File: config.mk
export PLATFORM = asap7
export DESIGN_NAME = cory_tap2s
export DESIGN_NICKNAME = d
export VERILOG_FILES = /design/src/rtl/cory_tap2s_pkg.sv /design/src/rtl/cory_tap2s_shift.sv /design/src/rtl/cory_tap2s.sv
export SDC_FILE = /design/constraint.sdc
export NUM_CORES = 1
export LEC_CHECK = 0
export BUFFER_PORTS_ARGS = -buffer_cell BUFx4_ASAP7_75t_R
export CAP_MARGIN = 20
export CORE_MARGIN = 1.2
export CORE_UTILIZATION = 35
export CORNER = BC
export DETAILED_ROUTE_END_ITERATION = 8
export HOLD_SLACK_MARGIN = 12.0
export SYNTH_ARGS = -nofsm -noshare
export SYNTH_HDL_FRONTEND = slang
export SYNTH_SLANG_ARGS = --single-unit
File: constraint.sdc
# times in ps, capacitances in fF
create_clock -name clk -period 720 [get_ports clk]
set_clock_uncertainty 5 [all_clocks]
set_input_delay 108 -clock clk [delete_from_list [all_inputs] [get_ports clk]]
set_output_delay 108 -clock clk [all_outputs]
set_load 5 [all_outputs]
File: src/rtl/cory_tap2s_pkg.sv
// rtl/cory_tap2s_pkg.sv - shared state encoding for the tap-to-serial converter
package cory_tap2s_pkg;

  typedef enum logic [1:0] {
    ST_IDLE  = 2'd0,
    ST_LOAD  = 2'd1,
    ST_SHIFT = 2'd2
  } state_e;

endpackage

File: src/rtl/cory_tap2s_shift.sv
// rtl/cory_tap2s_shift.sv - window load/shift register with sample index counter
module cory_tap2s_shift #(
  parameter int N = 8,
  parameter int T = 12,
  parameter int P = 4,
  parameter int W = N * T
) (
  input  logic         clk,
  input  logic         reset_n,
  input  logic         load,
  input  logic         shift,
  input  logic [W-1:0] data,
  output logic [N-1:0] sample,
  output logic [P-1:0] idx,
  output logic         wlast
);

  localparam logic [P-1:0] LAST_IDX = P'(T - 1);

  logic [W-1:0] sreg_q, sreg_d;
  logic [P-1:0] idx_q, idx_d;

  // Load wins over shift so a reload on the final sample restarts at index 0.
  always_comb begin
    sreg_d = sreg_q;
    idx_d  = idx_q;
    if (load) begin
      sreg_d = data;
      idx_d  = '0;
    end else if (shift) begin
      sreg_d = sreg_q >> N;
      idx_d  = idx_q + 1'b1;
    end
  end

  always_ff @(posedge clk or negedge reset_n) begin
    if (!reset_n) begin
      sreg_q <= '0;
      idx_q  <= '0;
    end else begin
      sreg_q <= sreg_d;
      idx_q  <= idx_d;
    end
  end

  assign sample = sreg_q[N-1:0];
  assign idx    = idx_q;
  assign wlast  = (idx_q == LAST_IDX);

endmodule

File: src/rtl/cory_tap2s.sv
// rtl/cory_tap2s.sv - tap window to sample-serial converter under per-line commands
module cory_tap2s
  import cory_tap2s_pkg::*;
#(
  parameter int N = 8,
  parameter int T = 12,
  parameter int R = 11,
  parameter int W = N * T,
  parameter int P = 4
) (
  input  logic         clk,
  input  logic         reset_n,
  input  logic         i_cmd_v,
  input  logic [R-1:0] i_cmd_cnt,
  output logic         o_cmd_r,
  input  logic         i_a_v,
  input  logic [W-1:0] i_a_d,
  output logic         o_a_r,
  output logic         o_z_v,
  output logic [N-1:0] o_z_d,
  output logic [P-1:0] o_z_idx,
  output logic         o_z_wlast,
  output logic         o_z_last,
  input  logic         i_z_r
);

  state_e       state_q, state_d;
  logic [R-1:0] rem_q, rem_d;

  logic         in_shift;
  logic         sh_wlast;
  logic         wend;
  logic         rem_zero;
  logic         z_fire;
  logic         a_fire;
  logic         cmd_fire;
  logic         sh_shift;

  assign in_shift = (state_q == ST_SHIFT);
  assign rem_zero = (rem_q == '0);
  assign wend     = in_shift & sh_wlast;
  assign z_fire   = in_shift & i_z_r;

  // Ready on the final sample lets the next window or command land with no bubble.
  assign o_a_r    = (state_q == ST_LOAD) | (wend & i_z_r & ~rem_zero);
  assign o_cmd_r  = (state_q == ST_IDLE) | (wend & i_z_r & rem_zero);

  assign a_fire   = i_a_v & o_a_r;
  assign cmd_fire = i_cmd_v & o_cmd_r;
  assign sh_shift = z_fire & ~sh_wlast;

  cory_tap2s_shift #(
    .N(N),
    .T(T),
    .P(P),
    .W(W)
  ) u_shift (
    .clk    (clk),
    .reset_n(reset_n),
    .load   (a_fire),
    .shift  (sh_shift),
    .data   (i_a_d),
    .sample (o_z_d),
    .idx    (o_z_idx),
    .wlast  (sh_wlast)
  );

  always_comb begin
    state_d = state_q;
    rem_d   = rem_q;
    case (state_q)
      ST_IDLE: begin
        if (cmd_fire) begin
          state_d = ST_LOAD;
          rem_d   = i_cmd_cnt;
        end
      end
      ST_LOAD: begin
        if (a_fire) state_d = ST_SHIFT;
      end
      ST_SHIFT: begin
        if (z_fire && sh_wlast) begin
          if (!rem_zero) begin
            state_d = a_fire ? ST_SHIFT : ST_LOAD;
          end else if (cmd_fire) begin
            state_d = ST_LOAD;
            rem_d   = i_cmd_cnt;
          end else begin
            state_d = ST_IDLE;
          end
        end
      end
      default: state_d = ST_IDLE;
    endcase
    // rem counts windows still to be loaded; it saturates at zero.
    if (a_fire && !rem_zero) rem_d = rem_q - 1'b1;
  end

  always_ff @(posedge clk or negedge reset_n) begin
    if (!reset_n) begin
      state_q <= ST_IDLE;
      rem_q   <= '0;
    end else begin
      state_q <= state_d;
      rem_q   <= rem_d;
    end
  end

  assign o_z_v     = in_shift;
  assign o_z_wlast = wend;
  assign o_z_last  = wend & rem_zero;

endmodule
File: asap7_excerpts/config.mk
# Excerpt of asap7/config.mk
# The design's config.mk overrides what is set with ?=.
export DONT_USE_CELLS          = *x1p*_ASAP7* *xp*_ASAP7*
export DONT_USE_CELLS          += SDF* ICG*
export IO_PLACER_H             ?= M4
export IO_PLACER_V             ?= M5
export MIN_ROUTING_LAYER       ?= M2
export MIN_CLK_ROUTING_LAYER   ?= M4
export MAX_ROUTING_LAYER       ?= M7
File: asap7_excerpts/tech.lef
# Excerpt of asap7/lef/asap7_tech_1x_201209.lef
LAYER M1
  TYPE ROUTING ;
  DIRECTION VERTICAL ;
  PITCH 0.036 ;
  WIDTH 0.018 ;
END M1
LAYER M2
  TYPE ROUTING ;
  DIRECTION HORIZONTAL ;
  WIDTH 0.018 ;
  PITCH 0.045 0.036 ;
END M2
LAYER M3
  TYPE ROUTING ;
  DIRECTION VERTICAL ;
  PITCH 0.036 ;
  WIDTH 0.018 ;
END M3
LAYER M4
  TYPE ROUTING ;
  DIRECTION HORIZONTAL ;
  PITCH 0.048 ;
  WIDTH 0.024 ;
END M4
LAYER M5
  TYPE ROUTING ;
  DIRECTION VERTICAL ;
  PITCH 0.048 ;
  WIDTH 0.024 ;
END M5
LAYER M6
  TYPE ROUTING ;
  DIRECTION HORIZONTAL ;
  PITCH 0.064 ;
  WIDTH 0.032 ;
END M6
LAYER M7
  TYPE ROUTING ;
  DIRECTION VERTICAL ;
  PITCH 0.064 ;
  WIDTH 0.032 ;
  TYPE ROUTING ;
  DIRECTION VERTICAL ;
END M7
# Excerpt of asap7/lef/asap7sc7p5t_28_R_1x_220121a.lef
SITE asap7sc7p5t
  CLASS CORE ;
  SIZE 0.054 BY 0.270 ;
END asap7sc7p5t
File: asap7_excerpts/setRC.tcl
# Excerpt of asap7/setRC.tcl
# kohm/um and fF/um, for estimates until the routed wires are extracted.
set_layer_rc -layer M2 -resistance 4.62311E-02 -capacitance 1.84542E-01
set_layer_rc -layer M3 -resistance 3.63251E-02 -capacitance 1.53955E-01
set_layer_rc -layer M4 -resistance 2.03083E-02 -capacitance 1.89434E-01
set_layer_rc -layer M5 -resistance 1.93005E-02 -capacitance 1.71593E-01
set_layer_rc -layer M6 -resistance 1.18619E-02 -capacitance 1.76146E-01
set_layer_rc -layer M7 -resistance 1.25311E-02 -capacitance 1.47030E-01
set_wire_rc -signal -resistance 3.23151E-02 -capacitance 1.73323E-01
set_wire_rc -clock -resistance 5.13971E-02 -capacitance 1.44549E-01
File: asap7_excerpts/cells.lib
/* An excerpt, not the whole library; the values are those that the flow read. It holds, for a
   selection of cell families, the type with the most total area after synthesis of the first run.
   Some cells of the worst setup path after layout of the first run are included. Delay tables are
   given for some arcs of that path, cut to the rows and columns near its slews and loads. Where
   several tables fit an arc's edges, the slowest sets its delay; tables that set no delay on this
   path are left out. The other tables are samples, cut to their first index points. Units and
   nominal conditions, the same in each file, are given once. Other cells, attributes and tables are
   omitted. */
/* asap7/lib/NLDM/asap7sc7p5t_AO_RVT_FF_nldm_211120.lib.gz */
library (asap7sc7p5t_AO_RVT_FF_nldm_211120) {
  delay_model : table_lookup;
  capacitive_load_unit (1,ff);
  leakage_power_unit : "1pW";
  time_unit : "1ps";
  voltage_unit : "1V";
  nom_temperature : 0;
  nom_voltage : 0.77;
  operating_conditions (PVT_0P77V_0C) {
    process : 1;
    temperature : 0;
    voltage : 0.77;
  }
  lu_table_template (delay_template_7x7_x1) {
    variable_1 : input_net_transition;
    variable_2 : total_output_net_capacitance;
  }
  power_lut_template (power_template_7x7_x1) {
    variable_1 : input_transition_time;
    variable_2 : total_output_net_capacitance;
  }
  cell (AO32x1_ASAP7_75t_R) {
    area : 0.11664;
    leakage_power () {
      value : 81.0493;
    }
    pin (Y) {
      direction : output;
      function : "(A1 * A2 * A3) + (B1 * B2)";
      timing () {
        related_pin : "A3";
        timing_sense : positive_unate;
        timing_type : combinational;
        when : "(A1 * A2 * B1 * !B2)";
        cell_rise (delay_template_7x7_x1) {
          index_1 ("160, 320");
          index_2 ("1.44, 2.88, 5.76");
          values ( \
            "29.4523, 34.2981, 42.6022", \
            "32.1969, 37.3653, 46.0212" \
          );
        }
      }
      internal_power () {
        related_pin : "B2";
        when : "(!A1 * !A2 * !A3 * B1)";
        rise_power (power_template_7x7_x1) {
          index_1 ("5, 10");
          index_2 ("0.72, 1.44");
          values ( \
            "0.130127, 0.134861", \
            "0.126424, 0.130827" \
          );
        }
      }
    }
    pin (A1) {
      direction : input;
      capacitance : 0.555933;
      rise_capacitance : 0.551033;
      fall_capacitance : 0.555933;
    }
    pin (A2) {
      direction : input;
      capacitance : 0.469737;
      rise_capacitance : 0.469737;
      fall_capacitance : 0.466388;
    }
    pin (A3) {
      direction : input;
      capacitance : 0.517448;
      rise_capacitance : 0.517448;
      fall_capacitance : 0.513832;
    }
    pin (B1) {
      direction : input;
      capacitance : 0.485909;
      rise_capacitance : 0.485159;
      fall_capacitance : 0.485909;
    }
    pin (B2) {
      direction : input;
      capacitance : 0.443089;
      rise_capacitance : 0.443089;
      fall_capacitance : 0.437955;
    }
  }
}
/* asap7/lib/NLDM/asap7sc7p5t_INVBUF_RVT_FF_nldm_220122.lib.gz */
library (asap7sc7p5t_INVBUF_RVT_FF_nldm_211120) {
  lu_table_template (delay_template_7x7_x1) {
    variable_1 : input_net_transition;
    variable_2 : total_output_net_capacitance;
  }
  cell (BUFx2_ASAP7_75t_R) {
    area : 0.0729;
    leakage_power () {
      value : 86.9786;
    }
    pin (Y) {
      direction : output;
      function : "A";
    }
    pin (A) {
      direction : input;
      capacitance : 0.577042;
      rise_capacitance : 0.577042;
      fall_capacitance : 0.576706;
    }
  }
  cell (BUFx4_ASAP7_75t_R) {
    area : 0.10206;
    pin (Y) {
      direction : output;
      function : "A";
      timing () {
        related_pin : "A";
        timing_sense : positive_unate;
        timing_type : combinational;
        cell_rise (delay_template_7x7_x1) {
          index_1 ("10, 20, 40, 80");
          index_2 ("2.88, 5.76");
          values ( \
            "19.4929, 22.2241", \
            "22.6094, 25.2545", \
            "27.7883, 30.476", \
            "34.7753, 37.6131" \
          );
        }
      }
    }
    pin (A) {
      direction : input;
      capacitance : 0.581966;
      rise_capacitance : 0.581966;
      fall_capacitance : 0.581489;
    }
  }
  cell (INVx1_ASAP7_75t_R) {
    area : 0.04374;
    leakage_power () {
      value : 32.6162;
    }
    pin (Y) {
      direction : output;
      function : "!A";
      timing () {
        related_pin : "A";
        timing_sense : negative_unate;
        timing_type : combinational;
        cell_rise (delay_template_7x7_x1) {
          index_1 ("20, 40, 80");
          index_2 ("1.44, 2.88, 5.76");
          values ( \
            "11.5546, 16.0743, 23.6779", \
            "15.3862, 21.4407, 30.6086", \
            "20.7902, 28.861, 41.2033" \
          );
        }
      }
    }
    pin (A) {
      direction : input;
      capacitance : 0.683716;
      rise_capacitance : 0.683678;
      fall_capacitance : 0.683716;
    }
  }
}
/* asap7/lib/NLDM/asap7sc7p5t_SIMPLE_RVT_FF_nldm_211120.lib.gz */
library (asap7sc7p5t_SIMPLE_RVT_FF_nldm_250407) {
  lu_table_template (delay_template_7x7) {
    variable_1 : input_net_transition;
    variable_2 : total_output_net_capacitance;
  }
  cell (AND3x1_ASAP7_75t_R) {
    area : 0.08748;
    cell_leakage_power : 64.4823;
    leakage_power () {
      value : 64.4823;
    }
    pin (Y) {
      direction : output;
      function : "(A * B * C)";
    }
    pin (A) {
      direction : input;
      capacitance : 0.653322;
      rise_capacitance : 0.652422;
      fall_capacitance : 0.653322;
    }
    pin (B) {
      direction : input;
      capacitance : 0.612447;
      rise_capacitance : 0.612447;
      fall_capacitance : 0.601276;
    }
    pin (C) {
      direction : input;
      capacitance : 0.645417;
      rise_capacitance : 0.645417;
      fall_capacitance : 0.633478;
    }
  }
  cell (AND3x2_ASAP7_75t_R) {
    area : 0.10206;
    pin (Y) {
      direction : output;
      function : "(A * B * C)";
      timing () {
        related_pin : "A";
        timing_sense : positive_unate;
        timing_type : combinational;
        cell_rise (delay_template_7x7) {
          index_1 ("10, 20, 40, 80");
          index_2 ("46.08, 92.16");
          values ( \
            "83.4654, 144.317", \
            "86.2347, 147.083", \
            "90.9164, 151.755", \
            "97.4245, 158.276" \
          );
        }
      }
    }
    pin (A) {
      direction : input;
      capacitance : 0.654126;
      rise_capacitance : 0.653265;
      fall_capacitance : 0.654126;
    }
    pin (B) {
      direction : input;
      capacitance : 0.612335;
      rise_capacitance : 0.612335;
      fall_capacitance : 0.60135;
    }
    pin (C) {
      direction : input;
      capacitance : 0.645518;
      rise_capacitance : 0.645518;
      fall_capacitance : 0.633676;
    }
  }
}
/* asap7/lib/NLDM/asap7sc7p5t_SEQ_RVT_FF_nldm_220123.lib */
library (asap7sc7p5t_SEQ_RVT_FF_nldm_220123) {
  power_lut_template (passive_power_template_7x1) {
    variable_1 : input_transition_time;
  }
  cell (DFFASRHQNx1_ASAP7_75t_R) {
    area : 0.37908;
    leakage_power () {
      value : 190.671;
    }
    pin (QN) {
      direction : output;
      function : "IQN";
    }
    pin (CLK) {
      direction : input;
      capacitance : 0.503152;
      rise_capacitance : 0.503152;
      fall_capacitance : 0.502958;
      internal_power () {
        when : "(!D * !RESETN * !SETN * !QN)";
        rise_power (passive_power_template_7x1) {
          index_1 ("5, 10");
          values ( \
            "0.3345, 0.32966" \
          );
        }
      }
    }
    pin (D) {
      direction : input;
      capacitance : 0.623429;
      rise_capacitance : 0.623429;
      fall_capacitance : 0.620511;
    }
    pin (RESETN) {
      direction : input;
      capacitance : 0.802909;
      rise_capacitance : 0.802909;
      fall_capacitance : 0.800303;
    }
    pin (SETN) {
      direction : input;
      capacitance : 1.16446;
      rise_capacitance : 1.16211;
      fall_capacitance : 1.16446;
    }
    ff (IQN,IQNN) {
      clear : "!SETN";
      clocked_on : "CLK";
      next_state : "!D";
      preset : "!RESETN";
    }
  }
}
=== Yosys cells after proc, flatten, opt, wreduce, memory -nomap -nowiden ===
Index checks and enable logic that the tools add are counted.

* Bitwise operators: 13
* Muxes and demuxes: 16
* Reduce and logical (&&, ||, !) cells: 9
* Magnitude comparators: 0
* Divide/modulo/power cells: 0
* $mul: 0
* Equal/unequal tests: 8
* Add/sub/neg operators: 2
* Shifts and indexed selects: 0

{| class="wikitable"
|+ Operators by type and width
! cell !! number
|-
| $mux 96 || 2
|-
| $mux 11 || 4
|-
| $pmux 11 s2 || 1
|-
| $logic_not 11->1 || 1
|-
| $sub 11x1->11 const B || 1
|-
| $mux 2 || 5
|-
| $and 1x1->1 || 9
|-
| $mux 4 || 2
|-
| $ne 3x1->1 const B || 2
|-
| $pmux 2 s3 || 1
|-
| $reduce_and 3->1 || 2
|-
| $add 4x1->4 const B || 1
|-
| $eq 4x4->1 const B || 1
|-
| $ne 2x2->1 const B || 2
|-
| $reduce_bool 3->1 || 1
|-
| $eq 2x1->1 const B || 1
|-
| $eq 2x2->1 const B || 1
|-
| $logic_and 1x1->1 || 2
|-
| $logic_not 2->1 || 1
|-
| $ne 2x1->1 const B || 1
|-
| $not 1->1 || 2
|-
| $or 1x1->1 || 2
|-
| $reduce_bool 2->1 || 1
|-
| $logic_not 1->1 || 1
|-
| $mux 1 || 1
|}

* Memory bits (writable): 0
* Memory bits (read-only): 0
* Memories kept: 0
* Flip-flop bits (word level): 113
* Output and inout port bits: 17
* Bits in latches: 0

=== Longest topological paths before layout ===
Gate-level depths: netlist of the first run.

* Depth after elaboration: 11
* Depth in mapped cells: 9

=== Modules after synthesis ===
A second synthesis of the first run with hierarchy kept.

* Cells, all modules: 629
* Area total of the unflattened synthesis: 89.025 µm²

{| class="wikitable"
|+ By module, submodules not included
! module !! cells each !! area an instance (µm²) !! instances
|-
| cory_tap2s_shift || 538 || 76.414 || 1
|-
| cory_tap2s || 91 || 12.612 || 1
|}

=== Least setup slack after synthesis of the first run ===
OpenSTA, ideal clock, no wires.

* Path type: input to output
* Start point: input i_z_r
* End point: output o_cmd_r
* Data required time: 607.0 ps
* Arrival time: 173.7 ps
* Setup slack: 433.3 ps
* Stages: 3
* Cells stage by stage: AND3x1 AO32x1 BUFx3

* Longest elaborated chain between the ends: 3

{| class="wikitable"
|+ Ends and longest elaborated chain
! what !! line !! text
|-
| start: declaration || cory_tap2s.sv:24 || <nowiki>input logic i_z_r</nowiki>
|-
| $and 1x1->1 (2 in series) || cory_tap2s.sv:46 || <nowiki>assign o_cmd_r = (state_q == ST_IDLE) | (wend & i_z_r & rem_zero);</nowiki>
|-
| $or 1x1->1 || cory_tap2s.sv:46 ||
|-
| end: declaration || cory_tap2s.sv:15 || <nowiki>output logic o_cmd_r,</nowiki>
|}

No other way between the ends.

=== Worst setup path in the final report of the first run ===
* Start point: register state_q[1]
* End point: output o_a_r

* Longest elaborated chain between the ends: 5
* Elaborated cells between the ends (all ways): 6

{| class="wikitable"
|+ Ends and longest elaborated chain
! what !! line !! text
|-
| start: declaration || cory_tap2s.sv:27 || <nowiki>state_e state_q, state_d;</nowiki>
|-
| start signal: assignment || cory_tap2s.sv:104 || <nowiki>state_q <= state_d;</nowiki>
|-
| $eq 2x2->1 || cory_tap2s.sv:39 || <nowiki>assign in_shift = (state_q == ST_SHIFT);</nowiki>
|-
| $and 1x1->1 || cory_tap2s.sv:41 || <nowiki>assign wend = in_shift & sh_wlast;</nowiki>
|-
| $and 1x1->1 (2 in series) || cory_tap2s.sv:45 || <nowiki>assign o_a_r = (state_q == ST_LOAD) | (wend & i_z_r & ~rem_zero);</nowiki>
|-
| $or 1x1->1 * || cory_tap2s.sv:45 ||
|-
| end: declaration || cory_tap2s.sv:18 || <nowiki>output logic o_a_r,</nowiki>
|}

Every way passes the cells marked *; elsewhere a longest branch is shown, timed or not.

=== The excerpt's cells in the synthesized netlist of the first run ===
{| class="wikitable"
|+ Cells by type
! cell !! number !! area of all instances (µm²)
|-
| DFFASRHQNx1 || 113 || 42.836
|-
| AO32x1 || 99 || 11.547
|-
| INVx1 || 121 || 5.293
|-
| BUFx2 || 45 || 3.280
|-
| AND3x1 || 20 || 1.750
|-
| other types (26) || 161 || 15.571
|-
| all cells || 559 || 80.277
|}

=== Cell delays on the worst setup path of the routed design of the first run ===
Loads are pin plus wire capacitance. Wire resistance can move a delay away from a plain table lookup.

* Path type: register to output
* Clock arrival at the launching flip-flop: 59.9 ps

{| class="wikitable"
|+ Arc by arc
! cell !! timing arc !! edge in and out !! wire delay to the input (ps) !! input transition (ps) !! fanout !! load capacitance (fF) !! cell delay (ps)
|-
| DFFASRHQNx1 || CLK to QN || rise to fall || 0.0 || 10.5 || 7 || 4.61 || 53.7
|-
| INVx1 || A to Y || fall to rise || 0.9 || 37.8 || 3 || 2.22 || 18.1
|-
| AND3x2 || A to Y || rise to rise || 0.1 || 22.8 || 96 || 65.84 || 91.4
|-
| AO32x1 || A3 to Y || rise to rise || 10.0 || 227.5 || 3 || 4.00 || 38.8
|-
| BUFx4 || A to Y || rise to rise || 0.2 || 31.2 || 1 || 5.51 || 27.6
|}

* Arrival time: 301.6 ps
* Data required time: 607.0 ps
* Setup slack: 305.4 ps

==> impl_metrics.tcl, run 1 <==
set metrics [dict create \
    dp_cells 859 \
    num_rows 55 \
    drtIter0Drc 278 \
    gp_congestion 0.559 \
    synth_seq_cells 113 \
    die_w_um 17.5 \
    filler_cell_count 1149 \
    utilization 0.460 \
    cp-start-kind "register" \
    yosys_warnings 1 \
    first_pass_iters 4 \
    synth_area_um2 80.3 \
    worstPathCellList "INVx1, AND3x2, AO32x1, BUFx4" \
    criticalPathCategory "register to output pin" \
    cts.repair.resized 0 \
    powerDensity_nw_per_um2 11200 \
    arrival_ps 302 \
    cts_hold_buf 0 \
    syn2layout_area_growth_pct 28.1 \
    hpwl_mm 1.27 \
    setup_tns_ps 0 \
    vias 6318 \
    cts_sinks 113 \
    initial_core_util 0.359 \
    leakagePower_uw 0.0479 \
    drv_slew 0 \
    yosys.cell_types.count 31 \
    fp.dieArea_um2 308 \
    wirelength_mm 1.90 \
    cts_setup_buffers 0 \
    max-cap-violations 0 \
    grt_pass1_vias 5814 \
    grt_first_pass_wirelength_mm 2.95 \
    drc 0 \
    die_h_um 17.5 \
    ant_nets 0 \
    h-tree-depth 4 \
    finalWorstSetupSlack_ps 305 \
    core_um2 224 \
    cts_tree "built" \
    setup_viol 0 \
    ioPinCount 129 \
    grt_max_degree 114 \
    cp_max_fo 96 \
    period_needed_ps 415 \
    insertion_delay_ps 61 \
    tightest_slew_ps 255 \
    overflow 0 \
    ys_seq_area_frac 0.534 \
    avgSynthCellArea_um2 0.144 \
    max_stage_delay_ps 91 \
    antenna_cells 0 \
    relSlewSlack 0.204 \
    min_period_over_period 0.576 \
    max_clock_freq_mhz 2410 \
    hold_violations 0 \
    viasPerCell 7.09 \
    dpl_worst_slack_ps 304 \
    root_buffer "BUFx4" \
    cts_buffers 17 \
    drive_above_1_share 0.233 \
    wl_per_cell_um 2.13 \
    slowest_stage "AND3x2" \
    fin_nets 880 \
    rsz0062_at_grt "no" \
    endpoint_kind "output pin" \
    cts.clk_slew.worst_paths_ps 11 \
    status "complete, no violations" \
    multiInputGateArea_um2 27.9 \
    instances_no_fill 891 \
    numPortBuffers 128 \
    clock_path_buffers 2 \
    hold_path_class "register to register" \
    syn_inst 559 \
    ir_drop_mv 3.27 \
    cp.required_ps 607 \
    grt_usage 0.0747 \
    seq_area_um2 42.8 \
]
-- metrics by stage --
| step | hold slack [ps] | total power, uW | instance area (um^2) |
|---|---|---|---|
| after floorplan | 35.6 | 802 | 85.2 |
| after global placement | 37.4 | 856 | 97.4 |
| after detailed placement | 38.3 | 862 | 97.4 |
| after CTS | 38.5 | 1160 | 103 |
| after global routing | 40.2 | 1190 | 103 |
| final | 38.6 | 1160 | 103 |
-- critical path: cells and delay by family, from the launching register on --
| family | cells | cell delay, ps |
|---|---|---|
| compound gates | 1 | 39 |
| simple gates | 1 | 91 |
| buf+inv | 2 | 46 |
| flops | 1 | 54 |
-- sequential cells by signal, summed over array words and instances, names as in the netlist --
name            cells
rem_q              11
state_q             2
u_shift.idx         4
u_shift.sreg_q     96
-- Yosys cell counts, drive strengths merged --
cell type / number / area share
INV: 122 / 0.067
AO22: 1 / 0.0016
OR4: 1 / 0.0013
AND4: 2 / 0.0027
OAI22: 2 / 0.0036
AND2: 12 / 0.015
NAND2: 5 / 0.0062
OR3: 1 / 0.0011
NAND3: 1 / 0.0020
AO222: 1 / 0.0022
TIEHI: 1 / 0.00054
NOR2: 2 / 0.0022
AO221: 1 / 0.0018
OR5: 1 / 0.0015
AO21: 111 / 0.12
OA211: 1 / 0.0015
XNOR2: 3 / 0.0060
AOI21: 6 / 0.0087
AND3: 20 / 0.022
AOI22: 2 / 0.0036
AO32: 99 / 0.14
DFFASRHQN: 113 / 0.53
BUF: 51 / 0.052
-- placed cells by master (no fill, tap or decap), drive strengths merged, types with 3 or more instances in the layout --
cell | netlist | layout
NAND2 | 5 | 5
AOI21 | 6 | 6
DFFASRHQN | 113 | 113
AO32 | 99 | 99
TIEHI | 1 | 113
AND2 | 12 | 12
AO21 | 111 | 111
BUF | 51 | 155
AND3 | 20 | 20
INV | 122 | 128
XNOR2 | 3 | 3
-- routing by layer --
| metal | vias up | GRT usage | wire length [um] |
|---|---|---|---|
| M5 | 0 | 0.0239 | 78 |
| M4 | 74 | 0.0299 | 235 |
| M3 | 477 | 0.142 | 887 |
| M2 | 3484 | 0.173 | 693 |
| M1 | 2283 | - | - |
| M7 | - | 0 | 0 |
| M6 | 0 | 0 | 0 |
-- power breakdown --
group	internal, uW	switching, uW	total [uW]
logic	206	230	436
clock network	194	101	295
registers	379	45.2	425
-- cell type report --
type,count,share of cell area
Clock buffer,26,0.0484
Tie cell,113,0.0481
Inverter,122,0.0520
Sequential cell,113,0.417
Clock inverter,6,0.00468
Multi-Input combinational cell,272,0.271
Tap cell,110,0.0312
Timing Repair Buffer,129,0.128
-- cells by family (layout without fill, tap and decap cells) --
logic type / after synthesis / in the layout / share of synthesized area
xor+xnor: 3 / 3 / 0.00599
buf+inv: 173 / 283 / 0.119
compound gates: 224 / 224 / 0.288
other cells: 1 / 113 / 0.000545
simple gates: 45 / 45 / 0.0532
flops: 113 / 113 / 0.534
-- path summary, 6_finish.rpt --
path                                              from  slack (ps)  depth (start not counted)                             end
worst max-delay path            state_q[1]$_DFFE_PN0P_         305                          4                           o_a_r
worst min-delay path              rem_q[3]$_DFFE_PN0P_          39                          1            rem_q[3]$_DFFE_PN0P_
worst max register to register  state_q[1]$_DFFE_PN0P_         347                          5  u_shift.sreg_q[30]$_DFFE_PN0P_
worst min register to register    rem_q[3]$_DFFE_PN0P_          39                          1            rem_q[3]$_DFFE_PN0P_
max in group asynchronous                      reset_n         568                          1  u_shift.sreg_q[83]$_DFFE_PN0P_
min in group asynchronous                      reset_n          71                          1  u_shift.sreg_q[33]$_DFFE_PN0P_
(Power assumes the default switching activity.)
==> run 2, diff against run 1 <==
--- a/config.mk
+++ b/config.mk
@@ -5,6 +5,7 @@
 export SDC_FILE = /design/constraint.sdc
 export NUM_CORES = 1
 export LEC_CHECK = 0
+export ABC_AREA = 1
 export BUFFER_PORTS_ARGS = -buffer_cell BUFx4_ASAP7_75t_R
 export CAP_MARGIN = 20
 export CORE_MARGIN = 1.2
==> constraint.sdc (replaced) <==
# times in ps, capacitances in fF
create_clock -name clk -period 355 [get_ports clk]
set_clock_uncertainty 5 [all_clocks]
set_input_delay 53.25 -clock clk [delete_from_list [all_inputs] [get_ports clk]]
set_output_delay 53.25 -clock clk [all_outputs]
set_load 5 [all_outputs]
==> impl_metrics.tcl, run 2 <==
set metrics [dict create \
    powerDensity_nw_per_um2 22800 \
    antenna_cells 0 \
    cts_tree "built" \
    tightest_slew_ps 281 \
    leakagePower_uw 0.0624 \
    yosys.cell_types.count 23 \
    synth_top_flop_cell "DFFASRHQNx1" \
    most-common-layout-cells "203 x NOR2x1, 129 x BUFx4, 113 x DFFASRHQNx1, 113 x TIEHIx1, 101 x BUFx2" \
    insertion_delay_ps 63 \
    max_clock_freq_mhz 3330 \
    cp.required_ps 297 \
    multiInputGateArea_um2 46.2 \
    rsz0062_at_grt "no" \
    filler_cell_count 1474 \
    drv_slew 0 \
    setup_viol 0 \
    synth_area_um2 95.6 \
    first_pass_iters 3 \
    drive_above_1_share 0.323 \
    num_rows 60 \
    yosysMostFrequentCell "NOR2x1" \
    die_w_um 18.9 \
    synth_top_area_share 0.448 \
    relSlewSlack 0.122 \
    endpoint_kind "output pin" \
    synthTopCellsByArea "DFFASRHQNx1 45%, NOR2x1 19%, OAI22x1 9.8%, NAND2x1 3.7%, OAI21x1 3.7%" \
    grt_usage 0.0743 \
    setup_tns_ps 0 \
    criticalPathCategory "register to output pin" \
    top_layer "M5" \
    ant_nets 0 \
    die_h_um 18.9 \
    cp-start-kind "register" \
    avgSynthCellArea_um2 0.143 \
    vias 6848 \
    grt_first_pass_wirelength_mm 3.42 \
    hpwl_mm 1.49 \
    async_flop_share 1.00 \
    status "complete, no violations" \
    viasPerCell 6.07 \
    ioPinCount 129 \
    gp_congestion 0.529 \
    wl_m4_um 136 \
    hold_violations 0 \
    top_register "u_shift.sreg_q" \
    cp_max_fo 5 \
    numPortBuffers 128 \
    fp.dieArea_um2 358 \
    initial_core_util 0.358 \
    yosys_warnings 1 \
    syn_inst 670 \
    min_period_over_period 0.845 \
    max-cap-violations 0 \
    root_buffer "BUFx4" \
    hold_path_class "input pin to asynchronous set/reset pin" \
    cts_sinks 113 \
    overflow 0 \
    ys_seq_area_frac 0.448 \
    fin_nets 1107 \
    wl_m2_um 882 \
    synth_top_area_cell "DFFASRHQNx1" \
    h-tree-depth 4 \
    wirelength_mm 2.15 \
    ir_drop_mv 7.46 \
    total_power_uw 2910 \
    cts_setup_buffers 0 \
    core_um2 267 \
    largest_reg_flops 96 \
    cts.clk_slew.worst_paths_ps 12 \
    synth_seq_cells 113 \
    drtIter0Drc 150 \
    drc 0 \
    period_needed_ps 300 \
    grt_pass1_vias 6712 \
    cts_buffers 17 \
    clock_path_buffers 2 \
    wl_m3_mm 1.04 \
    arrival_ps 242 \
    synth_common_cells "203 x NOR2x1, 113 x DFFASRHQNx1, 66 x INVx1" \
    syn2layout_area_growth_pct 33.5 \
    seq_area_um2 42.8 \
    grt_max_degree 94 \
    final_common_cell "NOR2x1" \
    wl_per_cell_um 1.90 \
]
==> run 2: changes by cell type in the layout (fill, tap and decap cells not counted), sizes merged, moves of 18 or more <==
cell and delta:
NAND2 +38, INV -49, OAI21 +30, OA21 +18
AO32 -99, BUF +106, AO21 -94, OAI22 +62
NOR2 +203
==> run 2: layout make-up <==
| type | instances | share of cell area |
|---|---|---|
| clock buffer | 19 | 0.0300 |
| clock inverter | 13 | 0.0111 |
| sequential | 113 | 0.336 |
| tap | 120 | 0.0274 |
| timing repair buffer | 242 | 0.172 |
| inverter | 67 | 0.0233 |
| tie | 113 | 0.0387 |
| multi-input combinational | 441 | 0.362 |
==> run 2: repair_timing <==
item / in CTS / in global routing
endpoints found under the hold margin: 92 / 5
resized for setup: 0 / 0
hold buffers: 96 / 5
endpoints found under the setup margin: 0 / 0
==> run 2: logic make-up after synthesis <==
logic type      after synthesis  synth area share
compound gates              155             0.207
buf+inv                     115            0.0688
xor+xnor                      6            0.0101
flops                       113             0.448
simple gates                280             0.265
other cells                   1          0.000457
==> run 2: final timing paths <==
check                                               from                             end  slack, ps  cells after the start
max reg2reg                         rem_q[0]$_DFFE_PN0P_  u_shift.sreg_q[95]$_DFFE_PN0P_         56                      9
max in group asynchronous                        reset_n  u_shift.sreg_q[66]$_DFFE_PN0P_        243                      2
min reg2reg                u_shift.sreg_q[7]$_DFFE_PN0P_   u_shift.sreg_q[7]$_DFFE_PN0P_         33                      1
min                                              reset_n            rem_q[5]$_DFFE_PN0P_          6                      2
min in group clk                                i_a_d[6]   u_shift.sreg_q[6]$_DFFE_PN0P_         14                      4
max                                 rem_q[0]$_DFFE_PN0P_                        o_z_last         55                      6
==> run 2: critical path, stage by stage, from the launching register on <==
cell         delay (ps)
DFFASRHQNx1          58
NAND2x2              21
NOR2x2               19
NAND2x2              19
NOR2x1               19
AND2x2               21
BUFx4                21
==> run 2: power by group <==
part           internal (uW)  leakage [uW]  switching [uW]  total, uW
clock network            327       0.00459             243        571
registers                859        0.0133             227       1090
logic                    550        0.0445             707       1260
total                   1740        0.0624            1180       2910
==> run 2: metrics by stage <==
stage / cells / hold WS (ps) / util / setup WS, ps / area, um^2
after detailed placement: 995 / 33.3 / 0.431 / 75.4 / 115
after global placement: 995 / 33.0 / 0.431 / 79.7 / 115
after floorplan: 782 / 31.3 / - / 108 / 101
after global routing: 1128 / 12.0 / 0.478 / 44.5 / 128
final: 1128 / 6.46 / 0.478 / 55.0 / 128
after CTS: 1123 / 12.4 / 0.477 / 52.5 / 127
==> run 2: metal layers <==
layer  vias to the layer above  global-route usage
M1                        2692                   -
M2                        3771               0.170
M3                         310               0.147
M4                          75              0.0215
M5                           0              0.0255
M6                           0                   0
M7                           -                   0
==> run 3, diff against run 2 <==
==> constraint.sdc (replaced) <==
# times in ps, capacitances in fF
create_clock -name clk -period 293 [get_ports clk]
set_clock_uncertainty 5 [all_clocks]
set_input_delay 43.95 -clock clk [delete_from_list [all_inputs] [get_ports clk]]
set_output_delay 43.95 -clock clk [all_outputs]
set_load 5 [all_outputs]
==> impl_metrics.tcl, run 3 (synthesis results as in run 2) <==
set metrics [dict create \
    clock_path_buffers 2 \
    initial_core_util 0.358 \
    root_buffer "BUFx4" \
    cp_common_cell "NAND2x2" \
    drtIter0Drc 138 \
    p_int_uw 2200 \
    overflow 0 \
    cts_buffers 17 \
    arrival_ps 231 \
    filler_cell_count 1469 \
    p_seq_frac 0.361 \
    wl_m2_um 893 \
    fin_nets 1217 \
    powerDensity_nw_per_um2 26600 \
    r2r_start "u_shift.idx[0]$_DFFE_PN0P_" \
    max-cap-violations 0 \
    wl_per_cell_um 1.79 \
    core_um2 267 \
    vias 7239 \
    top_register "u_shift.sreg_q" \
    relSlewSlack 0.677 \
    hold_path_class "input pin to register" \
    grt_pass1_vias 7243 \
    hold_slack_ps 16.7 \
    multiInputGateArea_um2 46.2 \
    num_rows 60 \
    drc 0 \
    crit_family "simple AND/OR/NAND/NOR gates" \
    cp-startpoint "rem_q[1]$_DFFE_PN0P_" \
    min_period_over_period 0.955 \
    die_w_um 18.9 \
    max_clock_freq_mhz 3570 \
    r2r_slack_ps 27 \
    period_needed_ps 280 \
    grt_first_pass_wirelength_mm 3.59 \
    most-common-layout-cells "203 x NOR2x1, 201 x BUFx2, 129 x BUFx4" \
    max_stage_delay_ps 52 \
    power.switching_uw 1430 \
    ant_nets 0 \
    cts.repair.resized 0 \
    wirelength_mm 2.21 \
    hold_violations 0 \
    hpwl_mm 1.54 \
    r2r-end "u_shift.sreg_q[37]$_DFFE_PN0P_" \
    largest_reg_flops 96 \
    leakagePower_uw 0.0687 \
    criticalPathCategory "register to output pin" \
    slowest_stage "DFFASRHQNx1" \
    grt_max_degree 94 \
    setup_tns_ps 0 \
    ir_drop_mv 12.9 \
    drive_above_1_share 0.390 \
    first_pass_iters 4 \
    fp.dieArea_um2 358 \
    tightest_slew_ps 103 \
    grt_usage 0.0774 \
    drv_slew 0 \
    endpoint "o_z_last" \
    gp_congestion 0.548 \
    syn2layout_area_growth_pct 42.6 \
    final_common_cell "NOR2x1" \
    cts.clk_slew.worst_paths_ps 12 \
    cts_tree "built" \
    cp.depth 6 \
    cts_sinks 113 \
    worstPathCellList "NAND2x2, NOR2x2, NAND2x2, NOR2x1, AND2x2, BUFx4" \
    setup_viol 0 \
    numPortBuffers 128 \
    h-tree-depth 4 \
    rsz0062_at_grt "no" \
    die_h_um 18.9 \
    viasPerCell 5.85 \
    cp.required_ps 244 \
    cp_max_fo 5 \
    wl_m3_mm 1.11 \
    clkPwrFrac 0.203 \
    antenna_cells 0 \
    seq_area_um2 42.8 \
    ioPinCount 129 \
    status "complete, no violations" \
    wl_m4_um 120 \
    cp-start-kind "register" \
    insertion_delay_ps 62 \
    sw_frac_of_total 0.393 \
    path_buf_inv 1 \
    pwr-share-comb 0.437 \
    r2r_cells 9 \
    endpoint_kind "output pin" \
]
[run 3: cell type report]
| class | count | share of cell area |
|---|---|---|
| flip-flops and latches | 113 | 0.314 |
| well taps | 120 | 0.0257 |
| repair buffers | 352 | 0.224 |
| inverters | 67 | 0.0218 |
| multi-input cells | 441 | 0.339 |
| clock inverters | 9 | 0.00588 |
| tie cells | 113 | 0.0362 |
| clock buffers | 23 | 0.0338 |
[run 3: worst min path at each step]
stage                                             start  cells after the start  slack (ps)                              to
after floorplan                                 reset_n                      0          22            rem_q[0]$_DFFE_PN0P_
after global placement    u_shift.sreg_q[2]$_DFFE_PN0P_                      1          33   u_shift.sreg_q[2]$_DFFE_PN0P_
after detailed placement  u_shift.sreg_q[6]$_DFFE_PN0P_                      1          33   u_shift.sreg_q[6]$_DFFE_PN0P_
after CTS                                       reset_n                      3          12            rem_q[4]$_DFFE_PN0P_
after global routing                       i_cmd_cnt[9]                      4          14            rem_q[9]$_DFFE_PN0P_
final                                         i_a_d[88]                      5          17  u_shift.sreg_q[88]$_DFFE_PN0P_
[run 3: per-layer routing]
metal	share of wire	vias up	global-route usage
M1	-	2912	-
M2	0.40	3941	0.173
M3	0.50	301	0.158
M4	0.054	85	0.0216
M5	0.042	0	0.0243
M6	0	0	0
M7	0	-	0
[run 3: power by group through the flow]
stage / logic, uW / clock network [uW] / registers [uW]
3_5_place_dp: 1500 / 0 / 1330
5_1_grt: 1670 / 763 / 1330
3_3_place_gp: 1490 / 0 / 1330
6_report: 1580 / 735 / 1310
2_1_floorplan: 1280 / 0 / 1290
4_1_cts: 1570 / 743 / 1320
[run 3: tightest hold or removal path: stages]
cell and delay [ps]:
BUFx2 10, BUFx4 17, BUFx2 12, INVx1 6, OAI22x1 6
[run 3: through the flow]
step / utilization / worst slack (ps) / instance area, um^2 / cells / power (uW)
after detailed placement: 0.435 / 33.6 / 116 / 1001 / 2830
after floorplan: - / 45.9 / 101 / 782 / 2570
after global routing: 0.511 / 1.73 / 136 / 1238 / 3770
after global placement: 0.435 / 33.7 / 116 / 1001 / 2820
final: 0.511 / 13.2 / 136 / 1238 / 3630
after CTS: 0.510 / 5.75 / 136 / 1233 / 3630
[run 3: what timing repair did]
item | CTS | global route
hold buffers | 199 | 1
setup buffers | 1 | 4
pin swaps | 0 | 0
hold endpoints to repair | 135 | 1
setup endpoints to repair | 1 | 1
